### src/rtl/load_store_unit.sv
// Load/store unit: single-beat bus master with byte/half/word access, sign/zero extension.
// Define MISALIGNED_SPLIT_EN to split word-crossing accesses into two bus phases; otherwise they are errors.
module load_store_unit (
  input  logic        clock,
  input  logic        reset,
  input  logic        req_valid,
  output logic        req_ready,
  input  logic        req_write,
  input  logic [31:0] req_address,
  input  logic [1:0]  req_size,
  input  logic        req_unsigned,
  input  logic [31:0] req_write_data,
  output logic        resp_valid,
  output logic [31:0] resp_read_data,
  output logic        resp_error,
  output logic [31:0] bus_address,
  input  logic [31:0] bus_read_data,
  output logic [31:0] bus_write_data,
  output logic [3:0]  bus_byte_enable,
  output logic        bus_read_enable,
  output logic        bus_write_enable
);

  typedef enum logic [2:0] {
    IDLE       = 3'd0,
    ACCESS_LO  = 3'd1,
    CAPTURE_LO = 3'd2,
    ACCESS_HI  = 3'd3,
    CAPTURE_HI = 3'd4,
    RESPOND    = 3'd5
  } state_t;

  state_t      r_state;
  state_t      w_next_state;
  logic        r_write;
  logic        r_unsigned;
  logic [1:0]  r_size;
  logic [31:0] r_addr;
  logic [31:0] r_wdata;
  logic [31:0] r_lo;

  logic        w_idle;
  logic        w_write;
  logic [1:0]  w_size;
  logic [31:0] w_addr;
  logic [31:0] w_wdata;
  logic [3:0]  w_mask;
  logic [31:0] w_wmasked;
  logic [7:0]  w_be8;
  logic [63:0] w_wdata64;
  logic [31:0] w_word_addr;
  logic        w_need_hi;
  logic        w_error;
  logic [55:0] w_rd56;
  logic [31:0] w_raw;
  logic [31:0] w_ext;

  // Outputs are registered from the next state, so while idle the live request is decoded.
  assign w_idle      = (r_state == IDLE);
  assign w_write     = w_idle ? req_write      : r_write;
  assign w_size      = w_idle ? req_size       : r_size;
  assign w_addr      = w_idle ? req_address    : r_addr;
  assign w_wdata     = w_idle ? req_write_data : r_wdata;
  assign req_ready   = w_idle;
  assign w_word_addr = {w_addr[31:2], 2'b00};
  assign w_be8       = {4'b0000, w_mask} << w_addr[1:0];
  assign w_wdata64   = {32'h0000_0000, w_wmasked} << {w_addr[1:0], 3'b000};

  always_comb begin
    w_mask    = 4'b0000;
    w_wmasked = 32'h0000_0000;
    case (w_size)
      2'd0: begin
        w_mask    = 4'b0001;
        w_wmasked = {24'h00_0000, w_wdata[7:0]};
      end
      2'd1: begin
        w_mask    = 4'b0011;
        w_wmasked = {16'h0000, w_wdata[15:0]};
      end
      2'd2: begin
        w_mask    = 4'b1111;
        w_wmasked = w_wdata;
      end
      default: begin
        w_mask    = 4'b0000;
        w_wmasked = 32'h0000_0000;
      end
    endcase
  end

`ifdef MISALIGNED_SPLIT_EN
  assign w_need_hi = |w_be8[7:4];
  assign w_error   = (w_size == 2'd3);
`else
  logic w_misaligned;
  assign w_misaligned = ((w_size == 2'd1) && w_addr[0]) ||
                        ((w_size == 2'd2) && (w_addr[1:0] != 2'b00));
  assign w_need_hi    = 1'b0;
  assign w_error      = (w_size == 2'd3) || w_misaligned;
`endif

  always_comb begin
    w_next_state = r_state;
    case (r_state)
      IDLE: begin
        if (req_valid) begin
          w_next_state = w_error ? RESPOND : ACCESS_LO;
        end else begin
          w_next_state = IDLE;
        end
      end
      ACCESS_LO: begin
        if (w_write) begin
          w_next_state = w_need_hi ? ACCESS_HI : RESPOND;
        end else begin
          w_next_state = CAPTURE_LO;
        end
      end
      CAPTURE_LO: w_next_state = w_need_hi ? ACCESS_HI : RESPOND;
      ACCESS_HI:  w_next_state = w_write ? RESPOND : CAPTURE_HI;
      CAPTURE_HI: w_next_state = RESPOND;
      RESPOND:    w_next_state = IDLE;
      default:    w_next_state = IDLE;
    endcase
  end

  // Little-endian reassembly: bytes 0..6 of {hi, lo} are enough for any offset.
  always_comb begin
    w_rd56 = {24'h00_0000, bus_read_data};
    if (r_state == CAPTURE_HI) begin
      w_rd56 = {bus_read_data[23:0], r_lo};
    end else begin
      w_rd56 = {24'h00_0000, bus_read_data};
    end
    case (r_addr[1:0])
      2'd0:    w_raw = w_rd56[31:0];
      2'd1:    w_raw = w_rd56[39:8];
      2'd2:    w_raw = w_rd56[47:16];
      2'd3:    w_raw = w_rd56[55:24];
      default: w_raw = w_rd56[31:0];
    endcase
    case (r_size)
      2'd0:    w_ext = r_unsigned ? {24'h00_0000, w_raw[7:0]}  : {{24{w_raw[7]}}, w_raw[7:0]};
      2'd1:    w_ext = r_unsigned ? {16'h0000, w_raw[15:0]}    : {{16{w_raw[15]}}, w_raw[15:0]};
      default: w_ext = w_raw;
    endcase
  end

  always_ff @(posedge clock or posedge reset) begin
    if (reset) begin
      r_state          <= IDLE;
      r_write          <= 1'b0;
      r_unsigned       <= 1'b0;
      r_size           <= 2'd0;
      r_addr           <= 32'h0000_0000;
      r_wdata          <= 32'h0000_0000;
      r_lo             <= 32'h0000_0000;
      resp_valid       <= 1'b0;
      resp_error       <= 1'b0;
      resp_read_data   <= 32'h0000_0000;
      bus_address      <= 32'h0000_0000;
      bus_write_data   <= 32'h0000_0000;
      bus_byte_enable  <= 4'b0000;
      bus_read_enable  <= 1'b0;
      bus_write_enable <= 1'b0;
    end else begin
      r_state <= w_next_state;
      if (w_idle && req_valid) begin
        r_write    <= req_write;
        r_unsigned <= req_unsigned;
        r_size     <= req_size;
        r_addr     <= req_address;
        r_wdata    <= req_write_data;
      end
      if (r_state == CAPTURE_LO) begin
        r_lo <= bus_read_data;
      end
      case (w_next_state)
        ACCESS_LO, CAPTURE_LO: begin
          bus_address      <= w_word_addr;
          bus_byte_enable  <= w_be8[3:0];
          bus_write_data   <= w_write ? w_wdata64[31:0] : 32'h0000_0000;
          bus_read_enable  <= ~w_write;
          bus_write_enable <= w_write && (w_next_state == ACCESS_LO);
        end
        ACCESS_HI, CAPTURE_HI: begin
          bus_address      <= w_word_addr + 32'd4;
          bus_byte_enable  <= w_be8[7:4];
          bus_write_data   <= w_write ? w_wdata64[63:32] : 32'h0000_0000;
          bus_read_enable  <= ~w_write;
          bus_write_enable <= w_write && (w_next_state == ACCESS_HI);
        end
        default: begin
          bus_address      <= 32'h0000_0000;
          bus_byte_enable  <= 4'b0000;
          bus_write_data   <= 32'h0000_0000;
          bus_read_enable  <= 1'b0;
          bus_write_enable <= 1'b0;
        end
      endcase
      // Entering RESPOND straight from IDLE can only mean a rejected request.
      if (w_next_state == RESPOND) begin
        resp_valid     <= 1'b1;
        resp_error     <= w_idle;
        resp_read_data <= (!w_write && !w_idle) ? w_ext : 32'h0000_0000;
      end else begin
        resp_valid     <= 1'b0;
        resp_error     <= 1'b0;
        resp_read_data <= 32'h0000_0000;
      end
    end
  end

endmodule
### config.mk
export PLATFORM = asap7
export DESIGN_NAME = load_store_unit
export DESIGN_NICKNAME = d
export VERILOG_FILES = /design/src/rtl/load_store_unit.sv
export SDC_FILE = /design/constraint.sdc
export NUM_CORES = 1
export LEC_CHECK = 0
export ABC_AREA = 1
export ABC_CLOCK_PERIOD_IN_PS = 676
export BUFFER_PORTS_ARGS = -buffer_cell BUFx2_ASAP7_75t_R
export CAP_MARGIN = 20
export CORE_MARGIN = 2
export CORE_UTILIZATION = 60
export CORNER = TC
export CTS_BUF_LIST = BUFx4_ASAP7_75t_R BUFx8_ASAP7_75t_R
export DETAILED_ROUTE_END_ITERATION = 10
export PLACE_DENSITY = 0.84
export SKIP_CTS_REPAIR_TIMING = 1
export SYNTH_ARGS = -nofsm -noshare
export SYNTH_HDL_FRONTEND = slang
export SYNTH_SLANG_ARGS = --single-unit
### constraint.sdc
# times in ps, capacitances in fF
create_clock -name clock -period 676 [get_ports clock]
set_input_delay 67.6 -clock clock [delete_from_list [all_inputs] [get_ports clock]]
set_output_delay 67.6 -clock clock [all_outputs]
set_load 1 [all_outputs]
# Yosys cells after proc, flatten, opt, wreduce, memory -nomap -nowiden
# Cells that the tools add are included.
# word_totals
out_inout_bits	105
regBits	207
in_bits	103
# op_classes
eq_ne	16
shift	2
n_bitwise	1
reduce_logical	19
add_sub_neg	1
n_mux	27
# ops
cell	n
2-to-1 mux 32 bit	8
case mux 32 bit (2 select lines)	3
case mux 32 bit (4 select lines)	1
case mux 32 bit (3 select lines)	1
<< shifter 32 x 5 -> 64 bit	1
2-to-1 mux 56 bit	1
adder 32 x 3 -> 32 bit, second input constant	1
equality test 3 x 2 -> 1 bit, second input constant	4
case mux 3 bit (4 select lines)	1
case mux 4 bit (3 select lines)	1
equality test 3 bit, second input constant	3
2-to-1 mux 3 bit	3
equality test 2 bit, second input constant	4
case mux 4 bit (2 select lines)	1
<< shifter 4 x 2 -> 8 bit	1
equality test 2 x 1 -> 1 bit, second input constant	3
equality test 3 x 1 -> 1 bit, second input constant	2
logical AND 1 bit	6
logical NOT 2 bit	3
OR reduction 2 bit	3
2-to-1 mux 1 bit	5
OR reduction 4 bit	1
logical NOT 3 bit	1
logical NOT 1 bit	2
5 further kinds	6

# Longest topological paths before layout
# Gate-level depths: netlist (run 1).
# logic_depth
depth_word	12
mapped_depth	13
ltp_nobuf	11

# Worst setup path before layout (run 1)
# OpenSTA, ideal clock, no wires.
# synth_path
path_kind	register to register
from	register r_state[2]
to	register bus_address[17]
slack_ps	290.1
required_ps	648.1
period_less_slack_ps	385.9
setup_ps	27.9
t_arrival_ps	358.0
path_stages_with_launch	12
path_cell_list	DFFASRHQNx1 NAND2x2 BUFx4f BUFx3 OAI21x1 OAI21x1 NOR2x1 NAND2x1 NOR2x1 NAND2x1 XOR2x2 OAI22x1
# synth_between
elab_chain_len	12
word_cells_on_any_way	30
# synth_lines
element	line_no	text
from (decl)	33	state_t r_state;
from (signal assigned)	168	r_state <= w_next_state;
logical NOT 3 bit	59, 105	
2-to-1 mux 2 bit / 2-to-1 mux 32 bit (equally long branches)	61, 62	
equality test 2 x 1 -> 1 bit, or another cell as far along	97	assign w_misaligned = ((w_size == 2'd1) && w_addr[0]) ||
logical AND 1 bit, on equally long branches	97, 98	
logical OR 1 bit	97	
logical OR 1 bit	100	assign w_error = (w_size == 2'd3) || w_misaligned;
2-to-1 mux 3 bit	108	w_next_state = w_error ? RESPOND : ACCESS_LO;
2-to-1 mux 3 bit	107	if (req_valid) begin
case mux 3 bit (4 select lines)	105	case (r_state)
equality test 3 x 2 -> 1 bit, or another cell as far along	179	case (w_next_state)
OR reduction 2 bit	179	
case mux 32 bit (2 select lines) *	179	
to (signal assigned)	181	bus_address <= w_word_addr;
to (signal assigned)	188	bus_address <= w_word_addr + 32'd4;
to (decl)	16	output logic [31:0] bus_address,
# Mark *: on every way between the ends. The rest lies on a longest branch, timed or not.
# A chain may end at the register's enable or synchronous reset.

# Worst setup path after layout (run 1)
# layout_path
from	register r_state[2]
to	register bus_byte_enable[1]
# layout_between
elab_chain_len	12
word_cells_on_any_way	32
# layout_lines
element	line_no	text
logical NOT 3 bit	59, 105	
2-to-1 mux 2 bit / 2-to-1 mux 32 bit (equally long branches)	61, 62	
equality test 2 x 1 -> 1 bit, or another cell as far along	72, 97	
logical AND 1 bit, on equally long branches	97, 98	
logical OR 1 bit	97	
logical OR 1 bit	100	
2-to-1 mux 3 bit	108	
2-to-1 mux 3 bit	107	
case mux 3 bit (4 select lines)	105	
equality test 3 x 2 -> 1 bit, or another cell as far along	179	
OR reduction 2 bit	179	
case mux 4 bit (2 select lines) *	179	
to (signal assigned)	182	bus_byte_enable <= w_be8[3:0];
to (signal assigned)	189	bus_byte_enable <= w_be8[7:4];
to (decl)	19	output logic [3:0] bus_byte_enable,
# Marks and branches as above.

==> results_dict.tcl, run 1 <==
set metrics [dict create \
    hold_end "r_wdata[5]" \
    synth_top_area_cell "DFFASRHQNx1" \
    startpoint_type "register" \
    synth_top_area_frac 0.397 \
    m3_length_microns 2250 \
    timing_hold_violations_final 0 \
    fin_util 0.713 \
    m2_length_microns 1530 \
    clk_latency_ps 98 \
    fillCellCount 1726 \
    path_cells "NAND2x2 > NOR2x2 > AND2x2 > INVx2 > AOI21x1 > AOI21x1 > NAND2x2 > NOR2x1 > INVx1 > OAI21x1" \
    power.density_nw_per_um2 11500 \
    globalRouteOverflowTotal 0 \
    critPathMaxFanout 38 \
    io_pins 208 \
    synth_area_sq_um 196 \
    wl_m4_microns 662 \
    clock-sinks 205 \
    final_common_cell "BUFx2" \
    cts_htree_levels 1 \
    slew_headroom -0.100 \
    min-delay-start "req_write_data[5]" \
    register_area_sq_um 77.7 \
    track_usage 0.112 \
    grt_max_degree 119 \
    finalPower_w 0.00263 \
    slowest_delay_ps 86 \
    max-cap-violations 0 \
    crit_family "simple AND/OR/NAND/NOR gates" \
    finClkSkew_ps 7.20 \
    clockBufferDepth 3 \
    via_count 15100 \
    final_cell_mix "271 x BUFx2, 216 x INVx1, 205 x DFFASRHQNx1, 205 x TIEHIx1, 179 x AO21x1" \
    multi_input_area_sq_um 100 \
    ys_ff_latch 205 \
    yosys_warnings 1 \
    gp_congestion 0.612 \
    synth.distinct_cells 36 \
    max_slew.worst_pin.slew_ps 352 \
    violations "slew limit" \
    cts_root_buf "BUFx4" \
    post-route-period-util 0.827 \
    start_util 0.611 \
    die_w_microns 22.1 \
    r2r-end "bus_byte_enable[1]" \
    peakVddDrop_mv 6.84 \
    wl_microns 4670 \
    grt_pass1_wl_microns 7150 \
    viasPerCell 7.21 \
    wl_per_cell_microns 2.23 \
    cp.arrival_ps 636 \
    first_iter_violations 369 \
    status "complete, but fails checks" \
    dr.pass1.iters 4 \
    post-route-drc-count 0 \
    syn_avg_cell_area_sq_um 0.129 \
    place_area_sq_um 217 \
    antennaDiodeCount 0 \
    cts_tree "built" \
    drive_above_1_share 0.234 \
    hold_depth 3 \
    grt_pass1_vias 13200 \
    syn-instance-count 1519 \
    rows 66 \
    cts_buffers 25 \
    critical_path_class "reg2reg" \
    ys_seq_area_frac 0.397 \
    nets 2045 \
    core-area_sq_um 320 \
    clkTransAtPathRegs_ps 17 \
    die_h_microns 22.1 \
    cp_slowest_cell "DFFASRHQNx1" \
    period_needed_ps 559 \
    fmax_mhz 1790 \
    setup-tns-final_ps 0 \
    critPathBufInv 2 \
    required_ps 753 \
    setup_viol 0 \
    final_area_sq_um 228 \
    rsz0062_at_grt "no" \
    die_area_sq_um 487 \
    leakagePower_nw 152 \
    reg2reg_slack_ps 117 \
    hold_class "in2reg" \
    port-buffer-count 205 \
    drv_slew 64 \
    ys_top_cells_by_area "DFFASRHQNx1 40%, OAI21x1 8.3%, AO21x1 8.0%" \
    crit_path_end_kind "register" \
    area_growth_syn_to_layout_pct 16.8 \
    post-dp-hpwl_microns 3470 \
    detail-route-antenna-nets 0 \
    reg2reg_depth 10 \
    r2r-start "r_state[2]" \
]
## cell type report
type / count / share of cell area
tie cells: 207 / 0.0396
clock buffers: 32 / 0.0226
inverters: 221 / 0.0428
repair buffers: 288 / 0.0960
flip-flops and latches: 205 / 0.340
multi-input cells: 994 / 0.439
clock inverters: 11 / 0.00306
well taps: 132 / 0.0168
## cell families (layout without fill, tap and decap cells)
group,count (synthesis),in the layout,share of synthesized area
flip-flops,205,205,0.397
AO/OA/AOI/OAI,496,496,0.274
AND/OR/NAND/NOR,487,487,0.230
XOR/XNOR,11,11,0.00902
other,2,207,0.000447
buffers and inverters,318,552,0.0898
## worst max path at each step
stage                           from                  to  slack (ps)  cells past startpoint
after floorplan                reset     bus_address[10]          46                      1
after global placement     req_valid  bus_byte_enable[1]         127                      9
after detailed placement   req_valid  bus_byte_enable[1]         120                      9
after CTS                 r_state[2]  bus_byte_enable[1]         124                     10
after global routing      r_state[2]  bus_byte_enable[1]          96                     10
final                     r_state[2]  bus_byte_enable[1]         117                     10
## through the flow
step / hold slack (ps) / worst slack, ps / instances
6_report: 5.02 / 117 / 2090
5_1_grt: 0.207 / 96.1 / 2090
4_1_cts: -11.9 / 124 / 2022
3_5_place_dp: 71.8 / 120 / 1979
3_3_place_gp: 71.4 / 127 / 1979
2_1_floorplan: 69.9 / 46.2 / 1724
## sequential cells by signal (all words and copies together) (netlist names), 2 cells and up
register,flops
bus_address,30
bus_byte_enable,4
bus_write_data,32
r_addr,32
r_lo,32
r_size,2
r_state,3
r_wdata,32
resp_read_data,32
## tightest hold or removal path, stage by stage
cell and delay (ps):
BUFx2 17, AND3x1 15, AO21x1 17
## per-layer routing
metal | up-vias | global-route usage
M3 | 1211 | 0.218
M4 | 185 | 0.0401
M7 | - | 0
M2 | 8093 | 0.256
M5 | 2 | 0.0352
M1 | 5585 | -
M6 | 2 | 0
## power breakdown
group | internal [W] | switching, W
Clock | 0.000149 | 0.000133
Combinational | 0.000631 | 0.00112
Sequential | 0.000511 | 0.0000894
## cells in the mapped netlist
master	n
AND3x4	1
OAI22x1	17
NOR3x1	5
OR2x2	1
BUFx4f	2
OR4x1	2
BUFx6f	7
INVx2	3
BUFx2	77
OA211x2	2
INVx1	217
AND2x2	27
TIEHIx1	1
NAND3x1	13
AO22x1	14
XOR2x2	11
INVx3	1
NOR2x1	178
OAI21x1	139
BUFx3	11
AND3x2	5
OA21x2	59
DFFASRHQNx1	205
NOR2x2	5
NAND2x1	136
AO21x1	179
AOI221x1	9
AND2x4	1
AOI21x1	65
OR3x1	19
OA22x2	3
NAND2x2	7
AND3x1	85
AOI22x1	9
TIELOx1	1
AND4x1	2
(Power assumes the default switching activity.)
==> run 2, diff against run 1 <==
--- a/config.mk
+++ b/config.mk
@@ -6,7 +6,7 @@
 export NUM_CORES = 1
 export LEC_CHECK = 0
 export ABC_AREA = 1
-export ABC_CLOCK_PERIOD_IN_PS = 676
+export ABC_CLOCK_PERIOD_IN_PS = 545
 export BUFFER_PORTS_ARGS = -buffer_cell BUFx2_ASAP7_75t_R
 export CAP_MARGIN = 20
 export CORE_MARGIN = 2
==> constraint.sdc (replaced) <==
# times in ps, capacitances in fF
create_clock -name clock -period 545 [get_ports clock]
set_input_delay 54.5 -clock clock [delete_from_list [all_inputs] [get_ports clock]]
set_output_delay 54.5 -clock clock [all_outputs]
set_load 1 [all_outputs]
==> results_dict.tcl, run 2 (synthesis results as in run 1) <==
set metrics [dict create \
    drive_above_1_share 0.273 \
    layout.cells.non_filler 2196 \
    p_clk_frac 0.111 \
    whs_ps 5.93 \
    peakVddDrop_mv 7.58 \
    hold_class "in2async" \
    r2r-end "bus_byte_enable[1]" \
    die_area_sq_um 487 \
    rsz0062_at_grt "no" \
    final_common_cell "BUFx2" \
    period_needed_ps 491 \
    post-dp-hpwl_microns 3540 \
    nets 2152 \
    cp.arrival_ps 566 \
    grt_max_degree 101 \
    startpoint_type "register" \
    cts_root_buf "BUFx4" \
    timing_hold_violations_final 0 \
    setup-tns-final_ps 0 \
    die_w_microns 22.1 \
    clkTransAtPathRegs_ps 17 \
    rows 66 \
    fmax_mhz 2040 \
    antennaDiodeCount 0 \
    power_switching_w 0.00167 \
    cp_slowest_cell "DFFASRHQNx1" \
    slowest_delay_ps 85 \
    start_util 0.611 \
    power_frac_comb 0.663 \
    die_h_microns 22.1 \
    wl_per_cell_microns 2.19 \
    fillCellCount 1619 \
    core-area_sq_um 320 \
    cts_htree_levels 1 \
    path_cells "NAND2x2 > NOR2x2 > AND2x2 > INVx2 > AOI21x1 > AOI21x1 > NAND2x2 > NOR2x1 > INVx1 > OAI21x1" \
    slew_headroom 0.249 \
    dr.pass1.iters 4 \
    required_ps 620 \
    detail-route-antenna-nets 0 \
    cts_tree "built" \
    clock-sinks 205 \
    post-route-drc-count 0 \
    crit_path_end_kind "register" \
    final_cell_mix "370 x BUFx2, 216 x INVx1, 205 x DFFASRHQNx1, 205 x TIEHIx1, 179 x AO21x1" \
    r2r-start "r_state[2]" \
    viasPerCell 7.10 \
    critical_path_class "reg2reg" \
    status "finished, final reports clean" \
    worstSetupEndpoint "bus_byte_enable[1]" \
    globalRouteOverflowTotal 0 \
    wl_microns 4810 \
    p_int_w 0.00163 \
    clockBufferDepth 3 \
    grt_pass1_wl_microns 7140 \
    via_count 15600 \
    cp-startpoint "r_state[2]" \
    switching_share 0.506 \
    reg2reg_depth 10 \
    track_usage 0.112 \
    grt_pass1_vias 13100 \
    port-buffer-count 205 \
    post-route-period-util 0.901 \
    drv_slew 0 \
    first_iter_violations 520 \
    setup_viol 0 \
    critPathMaxFanout 17 \
    finClkSkew_ps 7.04 \
    max-cap-violations 0 \
    max_slew.worst_pin.slew_ps 240 \
    leakagePower_nw 161 \
    dp.cells 1988 \
    reg2reg_slack_ps 54 \
    power.density_nw_per_um2 13900 \
    io_pins 208 \
    cts_buffers 25 \
    clk_latency_ps 98 \
    area_growth_syn_to_layout_pct 21.1 \
    seqPwrFrac 0.226 \
    gp_congestion 0.597 \
]
## run 2: changes by cell type in the layout (fill, tap and decap cells not counted), sizes merged
cell	before	now
BUF	320	432
INV	232	226
## run 2: critical path, delay by kind of cell, from the launching register on
kind / cells / cell delay, ps
buf+inv: 2 / 74
flops: 1 / 85
compound gates: 3 / 95
simple gates: 5 / 210
## run 2: layer usage
| metal | GRT usage | up-vias | routed length (microns) |
|---|---|---|---|
| M1 | - | 5798 | - |
| M3 | 0.226 | 1235 | 2390 |
| M4 | 0.0321 | 189 | 651 |
| M2 | 0.262 | 8365 | 1580 |
| M6 | 0 | 0 | 1 |
| M7 | 0 | - | 0 |
| M5 | 0.0277 | 2 | 190 |
## run 2: worst min path at each step
stage | startpoint | endpoint | slack, ps | cells past startpoint
floorplan | req_address[23] | r_addr[23] | 62 | 1
global placement | r_wdata[14] | r_wdata[14] | 71 | 2
detailed placement | r_wdata[6] | r_wdata[6] | 72 | 2
CTS | bus_read_data[28] | r_lo[28] | -25 | 2
global route | reset | r_wdata[27] | 2 | 4
finish | reset | r_wdata[27] | 6 | 4
## run 2: power by group through the flow
stage	Clock (W)	Sequential, W	Combinational (W)
2_1_floorplan	0	0.000738	0.00191
3_5_place_dp	0	0.000754	0.00215
5_1_grt	0.000382	0.000755	0.00229
6_report	0.000366	0.000747	0.00219
4_1_cts	0.000367	0.000746	0.00215
3_3_place_gp	0	0.000752	0.00213
## run 2: cell type report
type	instances	area, sq um	share of cell area
Multi-Input combinational cell	994	100	0.423
Sequential cell	205	77.7	0.328
Clock buffer	37	5.89	0.0249
Inverter	221	9.80	0.0413
Tie cell	207	9.05	0.0382
Tap cell	132	3.85	0.0162
Clock inverter	5	0.335	0.00141
Timing Repair Buffer	395	30.1	0.127
## run 2: stage by stage
stage | total power, W | setup WS (ps) | utilization | instance area, sq um
after floorplan | 0.00264 | 159 | - | 205
after global placement | 0.00288 | 66.1 | 0.681 | 218
after detailed placement | 0.00290 | 55.3 | 0.681 | 218
after CTS | 0.00327 | 57.8 | 0.701 | 225
after global routing | 0.00342 | 38.2 | 0.740 | 237
final | 0.00330 | 53.7 | 0.740 | 237
